File: src/rtl/ram_fifo_ctrl_if.sv
// Stream-side bundle of the RAM-backed FIFO: write stream, read stream and occupancy.
// The FIFO takes the slave view; whoever feeds and drains it takes the master view.
interface ram_fifo_ctrl_if #(
  parameter int DATA_WIDTH = 8,
  parameter int ADDR_WIDTH = 3
);
  logic                  s_valid;
  logic                  s_ready;
  logic [DATA_WIDTH-1:0] s_data;
  logic                  m_valid;
  logic                  m_ready;
  logic [DATA_WIDTH-1:0] m_data;
  logic [ADDR_WIDTH+1:0] count;

  modport master (
    output s_valid, s_data, m_ready,
    input  s_ready, m_valid, m_data, count
  );

  modport slave (
    input  s_valid, s_data, m_ready,
    output s_ready, m_valid, m_data, count
  );
endinterface

File: src/rtl/ram_fifo_ctrl.sv
// FIFO controller for an external dual-port RAM: writes on port A, reads on port B, and hides
// the registered read latency behind a 2-entry output buffer so both streams run at full rate.
module ram_fifo_ctrl #(
  parameter int DATA_WIDTH = 8,
  parameter int ADDR_WIDTH = 3
) (
  input  logic                  clk,
  input  logic                  rstn,
  input  logic                  flush_i,
  ram_fifo_ctrl_if.slave        bus,
  output logic                  ram_a_we_o,
  output logic [ADDR_WIDTH-1:0] ram_a_addr_o,
  output logic [DATA_WIDTH-1:0] ram_a_din_o,
  output logic                  ram_b_we_o,
  output logic [ADDR_WIDTH-1:0] ram_b_addr_o,
  output logic [DATA_WIDTH-1:0] ram_b_din_o,
  input  logic [DATA_WIDTH-1:0] ram_b_dout_i
);

  localparam int PW = ADDR_WIDTH + 1;
  localparam logic [PW-1:0] DEPTH_P = {1'b1, {ADDR_WIDTH{1'b0}}};

  logic [PW-1:0]         wrPtr_q, wrPtr_d, rdPtr_q, rdPtr_d;
  logic                  inflight_q, inflight_d;
  logic [DATA_WIDTH-1:0] ob0_q, ob0_d, ob1_q, ob1_d;
  logic [1:0]            obOcc_q, obOcc_d;

  logic [PW-1:0] ramOcc;
  logic [1:0]    obAfterPop;
  logic [2:0]    pending;
  logic          sReady, mValid, push, pop, issue;

  // A read is only issued if the buffer can still hold it once the in-flight word lands.
  always_comb begin
    ramOcc     = wrPtr_q - rdPtr_q;
    sReady     = (ramOcc != DEPTH_P) && !flush_i;
    mValid     = (obOcc_q != 2'd0);
    push       = bus.s_valid && sReady;
    pop        = mValid && bus.m_ready;
    obAfterPop = obOcc_q - {1'b0, pop};
    pending    = {1'b0, obAfterPop} + {2'b00, inflight_q};
    issue      = (ramOcc != '0) && (pending <= 3'd1) && !flush_i;
  end

  always_comb begin
    wrPtr_d    = wrPtr_q + PW'(push);
    rdPtr_d    = rdPtr_q + PW'(issue);
    inflight_d = issue;
    obOcc_d    = obAfterPop + {1'b0, inflight_q};
    ob0_d      = ob0_q;
    ob1_d      = ob1_q;
    if (!flush_i) begin
      if (pop && (obOcc_q == 2'd2)) ob0_d = ob1_q;
      // Landing RAM data goes behind whatever survives this cycle's pop.
      if (inflight_q) begin
        if (obAfterPop == 2'd0) ob0_d = ram_b_dout_i;
        else                    ob1_d = ram_b_dout_i;
      end
    end else begin
      wrPtr_d    = '0;
      rdPtr_d    = '0;
      inflight_d = 1'b0;
      obOcc_d    = 2'd0;
    end
  end

  always_ff @(posedge clk or negedge rstn) begin
    if (!rstn) begin
      wrPtr_q    <= '0;
      rdPtr_q    <= '0;
      inflight_q <= 1'b0;
      obOcc_q    <= 2'd0;
      ob0_q      <= '0;
      ob1_q      <= '0;
    end else begin
      wrPtr_q    <= wrPtr_d;
      rdPtr_q    <= rdPtr_d;
      inflight_q <= inflight_d;
      obOcc_q    <= obOcc_d;
      ob0_q      <= ob0_d;
      ob1_q      <= ob1_d;
    end
  end

  assign bus.s_ready  = sReady;
  assign bus.m_valid  = mValid;
  assign bus.m_data   = ob0_q;
  assign bus.count    = {1'b0, ramOcc}
                      + {{(ADDR_WIDTH+1){1'b0}}, inflight_q}
                      + {{ADDR_WIDTH{1'b0}}, obOcc_q};

  assign ram_a_we_o   = push;
  assign ram_a_addr_o = wrPtr_q[ADDR_WIDTH-1:0];
  assign ram_a_din_o  = bus.s_data;
  assign ram_b_we_o   = 1'b0;
  assign ram_b_addr_o = rdPtr_q[ADDR_WIDTH-1:0];
  assign ram_b_din_o  = '0;

endmodule

File: src/flat_wrapper.sv
// flat-port wrapper written by rule: the top's interface ports become plain ports
module ram_fifo_ctrl_flat 
#(
  parameter int DATA_WIDTH = 8,
  parameter int ADDR_WIDTH = 3
)
  (clk, rstn, flush_i, ram_a_we_o, ram_a_addr_o, ram_a_din_o, ram_b_we_o, ram_b_addr_o, ram_b_din_o, ram_b_dout_i, bus_s_valid, bus_s_data, bus_m_ready, bus_s_ready, bus_m_valid, bus_m_data, bus_count);
  ram_fifo_ctrl_if #(.DATA_WIDTH(DATA_WIDTH), .ADDR_WIDTH(ADDR_WIDTH)) bus_i ();
  input  logic clk;
  input  logic rstn;
  input  logic flush_i;
  output logic ram_a_we_o;
  output logic [ADDR_WIDTH-1:0] ram_a_addr_o;
  output logic [DATA_WIDTH-1:0] ram_a_din_o;
  output logic ram_b_we_o;
  output logic [ADDR_WIDTH-1:0] ram_b_addr_o;
  output logic [DATA_WIDTH-1:0] ram_b_din_o;
  input  logic [DATA_WIDTH-1:0] ram_b_dout_i;
  input wire logic [$bits(bus_i.s_valid)-1:0] bus_s_valid;
  input wire logic [$bits(bus_i.s_data)-1:0] bus_s_data;
  input wire logic [$bits(bus_i.m_ready)-1:0] bus_m_ready;
  output wire logic [$bits(bus_i.s_ready)-1:0] bus_s_ready;
  output wire logic [$bits(bus_i.m_valid)-1:0] bus_m_valid;
  output wire logic [$bits(bus_i.m_data)-1:0] bus_m_data;
  output wire logic [$bits(bus_i.count)-1:0] bus_count;
  assign bus_i.s_valid = bus_s_valid;
  assign bus_i.s_data = bus_s_data;
  assign bus_i.m_ready = bus_m_ready;
  assign bus_s_ready = bus_i.s_ready;
  assign bus_m_valid = bus_i.m_valid;
  assign bus_m_data = bus_i.m_data;
  assign bus_count = bus_i.count;
  ram_fifo_ctrl #(.DATA_WIDTH(DATA_WIDTH), .ADDR_WIDTH(ADDR_WIDTH)) u_core (.clk(clk), .rstn(rstn), .flush_i(flush_i), .bus(bus_i), .ram_a_we_o(ram_a_we_o), .ram_a_addr_o(ram_a_addr_o), .ram_a_din_o(ram_a_din_o), .ram_b_we_o(ram_b_we_o), .ram_b_addr_o(ram_b_addr_o), .ram_b_din_o(ram_b_din_o), .ram_b_dout_i(ram_b_dout_i));
endmodule
File: config.mk
export PLATFORM = asap7
export DESIGN_NAME = ram_fifo_ctrl_flat
export DESIGN_NICKNAME = d
export VERILOG_FILES = /design/src/rtl/ram_fifo_ctrl_if.sv /design/src/rtl/ram_fifo_ctrl.sv /design/src/flat_wrapper.sv
export SDC_FILE = /design/constraint.sdc
export NUM_CORES = 1
export LEC_CHECK = 0
export BUFFER_PORTS_ARGS = -buffer_cell BUFx2_ASAP7_75t_R
export CORE_ASPECT_RATIO = 0.9
export CORE_MARGIN = 1
export CORE_UTILIZATION = 57
export CORNER = BC
export DETAILED_ROUTE_END_ITERATION = 16
export PLACE_DENSITY = 0.95
export SLEW_MARGIN = 20
export SYNTH_ARGS = -nofsm -noshare
export SYNTH_HDL_FRONTEND = slang
export SYNTH_SLANG_ARGS = --single-unit
export TNS_END_PERCENT = 1
File: constraint.sdc
# times in ps, capacitances in fF
create_clock -name clk -period 480 [get_ports clk]
set_input_delay 96 -clock clk [delete_from_list [all_inputs] [get_ports clk]]
set_output_delay 96 -clock clk [all_outputs]
set_load 2 [all_outputs]
==> metrics <==
CP required 384 ps; GRT Util Overall 7.401%; via count around 1.7k; Async S/R FF share, synth between 90% and 100%; initial core utilization between 50% and 60%; DR WL/cell approximately 1.6 um; drt drc 0; Synth-to-Final Area Change 12.72%; YS warnings 1; Setup CP Type flop to output pin; compound-gate portion of the synthesized area around a fifth; H-tree levels 1; Setup violations, final 0; Cell Pwr Density 17550 nW/um^2; period utilization between 70% and 80%; max-cap violations 0; Die Span X a little over 9 um; clk buf depth 2; Nets 259; min Tclk post-route between 300 and 400 ps; FP Rows 23; post-route ant nets 0; routed wl M4 ~40 um; PortBufs 34; Simple-Gate Fraction of Synth Area about 14%; Worst-path clk slew ~35 ps; most common cell after layout, fill and taps aside BUFx2; CTS resizes 0; die area between 70 and 80 sq um; Critical Path End Type output pin; commonest non-fill, non-tap cells in the layout BUFx2, INVx1, DFFASRHQNx1, TIEHIx1, AND2x2; Yosys reg bits 27; Fin Setup TNS 0 ps; Static Leak roughly 14 nW; Synth Cell Area 26.13 sq um; vias per cell between 6 and 7; clock tree root driver cell BUFx2; diode count 0; register area share after synthesis about two fifths; most used cell, CP XNOR2x1; Synth Flop Type DFFASRHQNx1; total gr overflow 0; latest clock arrival within the worst-skew pair between 30 and 40 ps; xor/xnor share of the synthesized area 8.984%; DRT iter0 DRCs 42; syn_area_per_cell between 0.1 and 0.15 sq um; CP peak stage delay around 70 ps; M3 wire len roughly 200 um; unrepaired setup endpoints after global routing no; count of cell types in the netlist 33; peak supply drop 5251 uV; Slowest cell on crit path DFFASRHQNx1; WP data arrival roughly 280 ps; status finished, final reports clean; Worst slew margin between 70% and 80%; final slew viol count 0; routed wire length between 400 and 500 um; Core Region ~44 sq um; proportion of layout cells with a drive suffix above 1 34.19%; M2 wire length ~180 um; # Post-CTS Setup Buffers 0; largest family of logic cells by synthesized area compound AO/OA/AOI/OAI gates; CP Launch Type flop; post-placement cell count between 200 and 300; Sink Count 27; hold buffers post-CTS 0; Slew @ Worst Pin between 80 and 90 ps; Hold Path Class flop to flop; Hold Fails Final Rpt 0; number of global-route vias before repair between 1.5k and 2k; global placement routability congestion 0.5307; crit path cell chain INVx6 -> NAND2x1 -> FAx1 -> XNOR2x1 -> XNOR2x1 -> NOR3x1 -> AO21x2 -> NOR2x1 -> BUFx2; CTS tree built; Post-DP HPWL roughly 350 um; Filler cells roughly 220; largest net degree at the start of global routing 28; total CTS buffers 3; Die Y roughly 8.4 um; Mapped Cells between 150 and 200; First-pass DRT Iterations 2; clk_skew between 3 and 4 ps; fmax 2658 MHz; global-route wire length before repair around 730 um; non-filler cells, final 280; # IOs 60; crit path max fanout 5; adder-cell share of the synthesized area approximately 2.3%
==> routing by layer <==
layer	global-route usage (%)	share of wire (%)
M4	2.127	8.9
M7	0	0
M2	16.87	39
M3	13.76	44
M5	3.757	6.9
M6	0.08110	0
==> synthesized netlist by cell type, types with 4 or more instances <==
cell type	number	area, sq um
AND2x2	16	1.400
AND3x1	6	0.5249
AO21x1	12	1.050
AOI22x1	8	1.166
BUFx2	27	1.968
DFFASRHQNx1	27	10.24
INVx1	28	1.225
INVx2	4	0.2333
NAND2x1	4	0.3499
OA21x2	7	0.7144
OAI22x1	8	1.166
OR3x1	4	0.3499
XNOR2x1	7	1.225
XNOR2x2	4	0.6415
==> path summary, 6_finish.rpt <==
kind,to,slack [ps],cells past startpoint,from
hold / removal,u_core.bus.m_data[6]$_DFFE_PN0N_,39,1,u_core.bus.m_data[6]$_DFFE_PN0N_
min in group asynchronous,u_core.bus.m_data[0]$_DFFE_PN0N_,64,1,rstn
max in group asynchronous,u_core.rdPtr_q[3]$_DFF_PN0_,392,1,rstn
hold reg to reg,u_core.bus.m_data[6]$_DFFE_PN0N_,39,1,u_core.bus.m_data[6]$_DFFE_PN0N_
setup reg to reg,u_core.rdPtr_q[3]$_DFF_PN0_,212,10,u_core.rdPtr_q[0]$_DFF_PN0_
setup / recovery,ram_a_we_o,104,9,u_core.rdPtr_q[0]$_DFF_PN0_
==> power breakdown <==
group | total [mW] | internal [mW] | switching [mW]
logic | 0.319 | 0.156 | 0.163
registers | 0.161 | 0.123 | 0.0374
clock network | 0.0375 | 0.0101 | 0.0274
total | 0.517 | 0.289 | 0.228
==> flip-flops by register name, summed over array words and instances (netlist names) <==
register and cells:
u_core.wrPtr_q 4, u_core.ob1_q 8, u_core.bus.m_data 8, u_core.inflight_q 1
u_core.rdPtr_q 4, u_core.obOcc_q 2
==> cell type report <==
class	count	area [sq um]	area share, %
tie	36	1.575	5.347
tap	46	1.341	4.554
clock buffer	3	0.2187	0.7426
sequential	27	10.24	34.75
timing repair buffer	34	2.479	8.416
clock inverter	1	0.08748	0.2970
multi-input combinational	100	11.94	40.54
inverter	33	1.575	5.347
==> worst max-delay path: cells and delay by family (launching register included) <==
family,cells,cell delay [ps]
AO/OA/AOI/OAI,1,27
XOR/XNOR,2,47
adder cells (fa/ha/maj),1,24
AND/OR/NAND/NOR,3,41
buffers and inverters,2,29
flip-flops,1,70
==> through the flow <==
step / hold slack [ps] / cell area [sq um] / power (mW) / util (%) / setup WS [ps]
2_1_floorplan: 37.37 / 27.61 / 0.4239 / - / 176.2
3_3_place_gp: 38.31 / 29.15 / 0.4784 / 66.35 / 157.8
3_5_place_dp: 38.57 / 29.15 / 0.4821 / 66.35 / 151.8
4_1_cts: 38.53 / 29.45 / 0.5190 / 67.04 / 103.7
5_1_grt: 39.87 / 29.45 / 0.5357 / 67.04 / 94.36
6_report: 38.61 / 29.45 / 0.5168 / 67.04 / 103.8
==> logic make-up (layout without fill, tap and decap cells) <==
logic type,count (synthesis),in the layout
AO/OA/AOI/OAI,43,43
XOR/XNOR,14,14
adder cells (fa/ha/maj),3,3
buffers and inverters,63,71
flip-flops,27,27
other,2,36
AND/OR/NAND/NOR,40,40
Power figures use the tool's default switching activity.
